**src/rtl/demux1x8_tdm.sv**
```systemverilog
// Receive side of the 8:1 TDM serialiser: collects eight valid serial bits
// framed by sof into one word, with a one-cycle ot_vld pulse per completed word.
module demux1x8_tdm #(
  parameter logic MSB_FIRST = 1'b0
) (
  input  logic       clk,
  input  logic       rst,
  input  logic       din,
  input  logic       vld,
  input  logic       sof,
  output logic [7:0] ot,
  output logic       ot_vld,
  output logic [2:0] sl,
  output logic       err
);

  typedef enum logic [0:0] {
    ST_IDLE    = 1'b0,
    ST_COLLECT = 1'b1
  } state_e;

  state_e     state_q, state_d;
  logic [7:0] sh_q, sh_d;
  logic [2:0] sl_q, sl_d;
  logic [7:0] ot_q, ot_d;
  logic       ot_vld_q, ot_vld_d;
  logic       err_q, err_d;

  // Lane counter always runs 0..7; only the bit position it lands on is mirrored.
  function automatic logic [7:0] put_lane(input logic [7:0] word,
                                          input logic [2:0] lane,
                                          input logic       bit_in);
    logic [2:0] pos;
    logic [7:0] res;
    pos      = MSB_FIRST ? (3'd7 - lane) : lane;
    res      = word;
    res[pos] = bit_in;
    return res;
  endfunction

  // Next-state, shadow assembly and output pulse generation.
  always_comb begin
    state_d  = state_q;
    sh_d     = sh_q;
    sl_d     = sl_q;
    ot_d     = ot_q;
    ot_vld_d = 1'b0;
    err_d    = 1'b0;
    case (state_q)
      ST_IDLE: begin
        if (vld && sof) begin
          sh_d    = put_lane(8'h00, 3'd0, din);
          sl_d    = 3'd1;
          state_d = ST_COLLECT;
        end else begin
          state_d = ST_IDLE;
        end
      end
      ST_COLLECT: begin
        if (vld && sof) begin
          // Early sof: drop the partial frame and restart at lane 0.
          err_d   = 1'b1;
          sh_d    = put_lane(8'h00, 3'd0, din);
          sl_d    = 3'd1;
          state_d = ST_COLLECT;
        end else if (vld) begin
          sh_d = put_lane(sh_q, sl_q, din);
          if (sl_q == 3'd7) begin
            ot_d     = put_lane(sh_q, sl_q, din);
            ot_vld_d = 1'b1;
            sl_d     = 3'd0;
            state_d  = ST_IDLE;
          end else begin
            sl_d = sl_q + 3'd1;
          end
        end else begin
          state_d = ST_COLLECT;
        end
      end
      default: begin
        state_d = ST_IDLE;
        sh_d    = 8'h00;
        sl_d    = 3'd0;
      end
    endcase
  end

  // State and output registers; rst overrides any bit presented on the same edge.
  always_ff @(posedge clk) begin
    if (rst) begin
      state_q  <= ST_IDLE;
      sh_q     <= 8'h00;
      sl_q     <= 3'd0;
      ot_q     <= 8'h00;
      ot_vld_q <= 1'b0;
      err_q    <= 1'b0;
    end else begin
      state_q  <= state_d;
      sh_q     <= sh_d;
      sl_q     <= sl_d;
      ot_q     <= ot_d;
      ot_vld_q <= ot_vld_d;
      err_q    <= err_d;
    end
  end

  assign ot     = ot_q;
  assign ot_vld = ot_vld_q;
  assign sl     = sl_q;
  assign err    = err_q;

endmodule

```
**config.mk**
```make
export PLATFORM = asap7
export DESIGN_NAME = demux1x8_tdm
export DESIGN_NICKNAME = d
export VERILOG_FILES = /design/src/rtl/demux1x8_tdm.sv
export SDC_FILE = /design/constraint.sdc
export NUM_CORES = 1
export LEC_CHECK = 0
export BUFFER_PORTS_ARGS = -buffer_cell BUFx2_ASAP7_75t_R
export CAP_MARGIN = 20
export CORE_UTILIZATION = 49
export CORNER = TC
export CTS_CLUSTER_DIAMETER = 15
export CTS_CLUSTER_SIZE = 30
export DETAILED_ROUTE_END_ITERATION = 10
export PLACE_DENSITY = 0.71
export REMOVE_ABC_BUFFERS = 1
export SLEW_MARGIN = 15
export SYNTH_ARGS = -nofsm -noshare
export SYNTH_HDL_FRONTEND = slang
export SYNTH_SLANG_ARGS = --single-unit
```
**constraint.sdc**
```tcl
# times in ps, capacitances in fF
create_clock -name clk -period 330 [get_ports clk]
set_clock_uncertainty 10 [all_clocks]
set_input_delay 0 -clock clk [delete_from_list [all_inputs] [get_ports clk]]
set_output_delay 0 -clock clk [all_outputs]
set_load 2 [all_outputs]
```
==> impl_metrics.yaml, run 1 <==
drt:
  drt_iter0_drc: 19
  route.m3.wl_um: 122
  via_count: 1136
  m4WireLength_um: 19
  drc_errors: 0
  wl_per_cell_um: 1.41
  wl_m2_um: 108
  first_pass_iters: 2
  drt-total-wl_um: 263
  drtAntennaViolNets: 0
  avgViaCountPerCell: 6.07
sta:
  slew_violations: 0
  worst_pin_slew_ps: 81.4
  rsz0062_at_grt: "no"
  hold_viol: 0
  fmax_ghz: 3.87
  finalCritPeriodShare_pct: 78.3
  whs_ps: 1.29
  post-route-min-period_ps: 258
  fin_setup_tns_ps: 0
  slew_headroom_pct: 74.6
  setup_viol: 0
  timing.final.ws_setup_ps: 71.6
final_layout:
  fin_util_pct: 61.4
  diodes: 0
  final_cell_mix: "BUFx2 (31), INVx1 (24), DFFHQNx1 (21)"
  final_cells: 187
  drive_gt1_share_pct: 33.3
  mostFrequentLayoutCell: "BUFx2"
  fin_nets: 153
  syn_to_final_growth_pct: 20.6
  final_cell_area_um2: 18.3
clocking:
  ctsHtreeMaxLevel: 1
  cts_tree: "done"
  cts_resized: 0
  cts_made_buffers: 3
  cts_root_buf: "BUFx2"
  path_clk_slew_ps: 38
  post-cts-setup-buffers: 0
  clkLatencyLatePin_ps: 48
  clockBufferDepth: 2
  cts.sinks: 21
grt:
  grt_overflow_total: 0
  grt_first_pass_wirelength_um: 453
  first_global_vias: 1074
  grt_max_degree: 13
  grtUsageTotal_pct: 5.97
critical_path:
  reg2reg_depth: 4
  crit_fanout: 10
  r2r_start: "sl[1]"
  r2r_end: "ot[2]"
  required_ps: 355
  worst-setup-path-type: "reg2reg"
  cp-start-kind: "register"
  worstPathArrival_ps: 284
  cp-end-kind: "register"
  ff2ff_setup_slack_ps: 72
floorplanning:
  io_pins: 18
  row_count: 20
  die-area_um2: 57.1
  die_w_um: 7.56
  start_util_pct: 50.9
  coreArea_um2: 29.7
  fp.dieH_um: 7.56
placed_design:
  placed_cell_area_um2: 17.0
  place_hpwl_um: 186
  dp_slack_ps: 73.4
  dp.cells: 172
  portBuffers: 17
  gp_congestion: 0.473
synthesis:
  syn-instance-count: 119
  synth_top_area_share_pct: 40.5
  synth_seq_cells: 21
  yosys.cell_types.count: 20
  yosys_warnings: 1
  ys_seq_area_share_pct: 40.5
  syn_area_per_cell_um2: 0.127
  ys_top_cells_by_area: "DFFHQNx1 (40%), AOI21x1 (6.9%), INVx1 (6.9%)"
  synth_top_area_cell: "DFFHQNx1"
  syn_area_um2: 15.1
power_and_ir_drop:
  power.total_uw: 137
  p_leak_nw: 15.8
  powerDensity_nw_per_um2: 7510
  peakVddDrop_uv: 4040
flow_run:
  cap_violations: 0
worst_hold_path:
  holdPathEnd: "sl[0]"
  holdCritPathClass: "in2reg"
  worstHoldPathCells: 4
  hold_start: "vld"
outcome:
  outcome: "complete, no violations"
-- cell type report --
class                      instances  area, um2
clock buffer                       4      0.423
fill                             158       11.5
inverter                          24       1.05
tap                               40       1.17
sequential                        21       6.12
multi-input combinational         68       7.28
timing repair buffer              30       2.22
-- logic make-up (layout without fill, tap and decap cells) --
| kind of cell | Yosys count | after routing | synth area share (%) |
|---|---|---|---|
| AOI/OAI and AO/OA | 43 | 43 | 32.5 |
| buffers and inverters | 30 | 58 | 11.5 |
| DFF | 21 | 21 | 40.5 |
| and+or+nand+nor | 25 | 25 | 15.6 |
-- sequential cells by signal, summed over array words and instances, names as in the netlist --
| name | flops |
|---|---|
| ot | 8 |
| sh_q | 7 |
| sl | 3 |
| err | 1 |
| ot_vld | 1 |
| state_q | 1 |
-- where the power goes --
group / switching (mW) / internal (mW)
Clock: 0.0244 / 0.0221
Sequential: 0.000914 / 0.0757
Combinational: 0.00788 / 0.00613
-- worst max-delay path, stage by stage, from the launching register on --
cell	delay [ps]
DFFHQNx1	83
OR3x1	37
OR4x1	67
AO21x1	35
AOI21x1	13
-- cells in the mapped netlist --
master    count
BUFx4f        4
NOR3x1        2
OA21x2        9
AO32x1        6
AND3x1        5
OA211x2       3
OR3x1         4
AOI21x1       9
OR4x1         1
AO21x1       10
AOI22x1       1
BUFx6f        1
AND4x1        1
AOI211x1      5
BUFx2         1
DFFHQNx1     21
NOR2x1        3
INVx1        24
NAND2x1       6
AND2x2        3
-- how the worst max path moves through the flow --
stage,start,end,cells past startpoint
after floorplan,sl[2],ot[2],4
after global placement,sl[1],ot[4],4
after detailed placement,sl[1],ot[3],4
after CTS,sl[1],ot[2],4
after global routing,sl[1],ot[2],4
final,sl[1],ot[2],4
-- per-layer routing --
| layer | GRT usage [%] | part of all wire, % | up-vias |
|---|---|---|---|
| M6 | 0 | 0 | 0 |
| M4 | 1.80 | 7.2 | 17 |
| M2 | 13.4 | 41 | 590 |
| M3 | 11.3 | 46 | 68 |
| M7 | 0 | 0 | - |
| M5 | 2.79 | 4.9 | 0 |
| M1 | - | - | 461 |
-- repair_timing --
action | 4_1_cts | 5_1_grt
hold buffers | 11 | 0
setup endpoints to repair | 0 | 0
endpoints found under the hold margin | 17 | 0
(Power assumes the default switching activity.)
==> inputs of run 2 (changes only) <==
clock period = 250 ps   (was 330 ps; I/O delays follow)
==> run 2 against run 1 <==
Critical path depth is the same. First-iteration DRC count shrank 16%. Cell area grew 0.48%. Via count grew 1.3%. Sequential share of layout area shrank 0.16 points. Power grew 31%. Count of clock-buffer cells in the layout is the same. Non-clock buffer count grew 1. Critical endpoint unchanged. Largest cell class unchanged. Largest power group unchanged.
==> impl_metrics.yaml, run 2 (synthesis results as in run 1) <==
grt:
  grt_overflow_total: 0
  grt_max_degree: 13
  grtUsageTotal_pct: 6.33
  grt_first_pass_wirelength_um: 472
  first_global_vias: 1091
critical_path:
  worst-setup-path-type: "reg2reg"
  required_ps: 274
  crit_fanout: 10
  cp-end-kind: "register"
  worstPathArrival_ps: 260
  cp-start-kind: "register"
sta:
  post-route-min-period_ps: 236
  worst_pin_slew_ps: 83.2
  slew_violations: 0
  fmax_ghz: 4.23
  slew_headroom_pct: 74.0
  timing.final.ws_setup_ps: 13.6
  hold_viol: 0
  rsz0062_at_grt: "no"
  finalCritPeriodShare_pct: 94.6
  setup_viol: 0
clocking:
  post-cts-setup-buffers: 0
  clkLatencyLatePin_ps: 48
  ctsHtreeMaxLevel: 1
  path_clk_slew_ps: 38
  cts_tree: "done"
  cts_resized: 0
  clockBufferDepth: 2
  cts_root_buf: "BUFx2"
  cts_made_buffers: 3
  cts.sinks: 21
placed_design:
  placed_cell_area_um2: 17.1
  portBuffers: 17
  dp_slack_ps: 18.9
  place_hpwl_um: 192
  gp_congestion: 0.470
drt:
  drtAntennaViolNets: 0
  m4WireLength_um: 15
  drc_errors: 0
  via_count: 1151
  route.m3.wl_um: 142
  first_pass_iters: 2
  drt_iter0_drc: 16
  wl_m2_um: 107
  drt-total-wl_um: 276
  wl_per_cell_um: 1.47
  avgViaCountPerCell: 6.12
floorplanning:
  row_count: 20
  fp.dieH_um: 7.56
  io_pins: 18
  die-area_um2: 57.1
  coreArea_um2: 29.7
  die_w_um: 7.56
  start_util_pct: 50.9
final_layout:
  diodes: 0
  syn_to_final_growth_pct: 21.2
  nFillCells: 177
  final_cell_area_um2: 18.3
  final_cell_mix: "BUFx2 (31), INVx1 (24), DFFHQNx1 (21)"
  largest_reg_flops: 8
  fin_nets: 154
  drive_gt1_share_pct: 33.8
  mostFrequentLayoutCell: "BUFx2"
power_and_ir_drop:
  peakVddDrop_uv: 5100
  p_leak_nw: 16.0
  powerDensity_nw_per_um2: 9810
worst_hold_path:
  holdCritPathClass: "in2reg"
outcome:
  outcome: "complete, no violations"
flow_run:
  cap_violations: 0
-- run 2: cell count changes in the layout (fill, tap and decap cells not counted) --
cell   delta
BUFx3     +1
-- run 2: final cells by class --
class	count	area, um2	area share [%]
clock buffer	4	0.423	2.31
inverter	24	1.05	5.72
multi-input combinational	68	7.28	39.7
sequential	21	6.12	33.4
tap	40	1.17	6.36
timing repair buffer	31	2.30	12.6
-- run 2: power by group --
group,switching [mW],internal [mW]
logic,0.0105,0.00815
registers,0.00116,0.100
clock network,0.0310,0.0292
total,0.0426,0.137
-- run 2: worst max-delay path, stage by stage (launching register included) --
cell and delay, ps:
DFFHQNx1 62, OR3x1 31, OR4x1 68, AO21x1 35
AOI21x1 13
-- run 2: layer usage --
metal	track usage [%]	up-vias	part of all wire (%)
M1	-	463	-
M2	13.2	620	39
M3	13.2	53	51
M4	1.65	15	5.4
M5	2.72	0	4.0
M6	0	0	0
M7	0	-	0
-- run 2: path summary, 6_finish.rpt --
check        slack [ps]  endpoint    start  cells past startpoint
max                  14     ot[2]    sl[2]                      4
min                   4   sh_q[2]      din                      4
max reg2reg          14     ot[2]    sl[2]                      4
min reg2reg          45     ot[4]  sh_q[4]                      1
-- run 2: through the flow --
step / std cells / TNS, ps / utilization [%] / power, mW / hold slack, ps
after floorplan: 113 / -20.3 / - / 0.116 / -15.3
after global placement: 173 / 0 / 57.5 / 0.121 / 25.6
after detailed placement: 173 / 0 / 57.5 / 0.121 / 26.9
after CTS: 188 / 0 / 61.7 / 0.180 / 2.15
after global routing: 188 / 0 / 61.7 / 0.185 / 2.28
final: 188 / 0 / 61.7 / 0.180 / 4.48
-- run 2: what timing repair did --
item	in CTS	in global routing
hold buffers	11	0
endpoints found under the setup margin	0	0
endpoints found under the hold margin	17	0
==> inputs of run 3 (changes only) <==
CORE_UTILIZATION = 55   (was 49)
PLACE_DENSITY = 0.78   (was 0.71)
==> run 3 against run 2 <==
Die area is 8.1% lower. Combinational power hardly changed. Critical path depth stayed put. Maximum frequency is 2.1% higher. Sequential share of layout area is 0.24 points higher. Utilization is 6.8 points higher. Clock power hardly changed. Power is 0.15% higher. Largest cell class unchanged. Largest power group unchanged. Highest routed layer unchanged.
==> impl_metrics.yaml, run 3 (synthesis results as in run 1) <==
outcome:
  outcome: "complete, no violations"
clocking:
  clkLatencyLatePin_ps: 48
  cts_tree: "done"
  cts.sinks: 21
  clockBufferDepth: 2
  cts_made_buffers: 3
  ctsHtreeMaxLevel: 1
  cts_resized: 0
  hold_buffers: 10
  cts_root_buf: "BUFx2"
  path_clk_slew_ps: 37
  post-cts-setup-buffers: 0
final_layout:
  final_cell_mix: "BUFx2 (30), INVx1 (24), DFFHQNx1 (21)"
  diodes: 0
  largest_reg_flops: 8
  multi_input_area_um2: 7.28
  syn_to_final_growth_pct: 20.3
  drive_gt1_share_pct: 33.3
  final_cell_area_um2: 18.2
  ff_latch_area_um2: 6.12
  fin_nets: 153
  nFillCells: 163
  mostFrequentLayoutCell: "BUFx2"
sta:
  finalCritPeriodShare_pct: 92.6
  fin_setup_tns_ps: 0
  post-route-min-period_ps: 232
  setup_viol: 0
  rsz0062_at_grt: "no"
  slew_violations: 0
  whs_ps: 2.82
  slew_headroom_pct: 74.9
  worst_pin_slew_ps: 80.3
  timing.final.ws_setup_ps: 18.4
  hold_viol: 0
  fmax_ghz: 4.32
floorplanning:
  die_w_um: 7.25
  die-area_um2: 52.5
  coreArea_um2: 26.6
  start_util_pct: 56.9
  fp.dieH_um: 7.25
  io_pins: 18
  row_count: 19
flow_run:
  cap_violations: 0
placed_design:
  portBuffers: 17
  placed_cell_area_um2: 17.1
  dp_slack_ps: 20.9
  gp_congestion: 0.474
  place_hpwl_um: 189
power_and_ir_drop:
  powerDensity_nw_per_um2: 9900
  p_leak_nw: 15.9
  peakVddDrop_uv: 4700
drt:
  via_count: 1098
  avgViaCountPerCell: 5.94
  wl_per_cell_um: 1.43
  drt_iter0_drc: 14
  first_pass_iters: 2
  drc_errors: 0
  drtAntennaViolNets: 0
  drt-total-wl_um: 265
critical_path:
  crit_fanout: 10
  slowest_delay_ps: 67
  cp-start-kind: "register"
  cp-end-kind: "register"
  worst-setup-path-type: "reg2reg"
  critPathSlowestCell: "OR4x1"
  crit_chain: "OR3x1 -> OR4x1 -> AO21x1 -> AOI21x1"
  required_ps: 275
  worstPathArrival_ps: 257
grt:
  first_global_vias: 1108
  grt_overflow_total: 0
  grt_max_degree: 13
  grt_first_pass_wirelength_um: 454
  grtUsageTotal_pct: 6.90
worst_hold_path:
  holdCritPathClass: "in2reg"
## run 3: cell type report
class | count | area share (%)
clock buffer | 4 | 2.32
inverter | 24 | 5.76
multi-input combinational | 68 | 40.0
sequential | 21 | 33.6
timing repair buffer | 30 | 12.2
tap | 38 | 6.08
## run 3: critical path, delay by kind of cell, from the launching register on
family / cells / cell delay, ps
AOI/OAI and AO/OA: 2 / 49
DFF: 1 / 61
and+or+nand+nor: 2 / 98
## run 3: through the flow
step	util, %	total power, mW	instances
after CTS	68.5	0.180	185
after floorplan	-	0.116	113
after detailed placement	64.1	0.121	171
after global placement	64.1	0.121	171
after global routing	68.5	0.184	185
final	68.5	0.180	185
## run 3: path summary, 6_finish.rpt
kind                            startpoint     to  slack [ps]  cells past startpoint
worst max-delay path                 sl[2]  ot[6]          18                      4
worst min-delay path                   vld  sl[0]           3                      4
worst max register to register       sl[2]  ot[6]          18                      4
worst min register to register     sh_q[3]  ot[3]          43                      1
## run 3: power by group
part	leakage, nW	internal (mW)	switching, mW
clock	0.512	0.0292	0.0313
combinational	10.8	0.00815	0.0104
sequential	4.62	0.100	0.00116
total	15.9	0.137	0.0429
## run 3: metal layers
metal	vias up	GRT usage [%]	wire [um]
M3	50	14.4	126
M6	0	0	0
M5	0	3.16	13
M2	573	14.2	105
M1	461	-	-
M7	-	0	0
M4	14	1.87	19
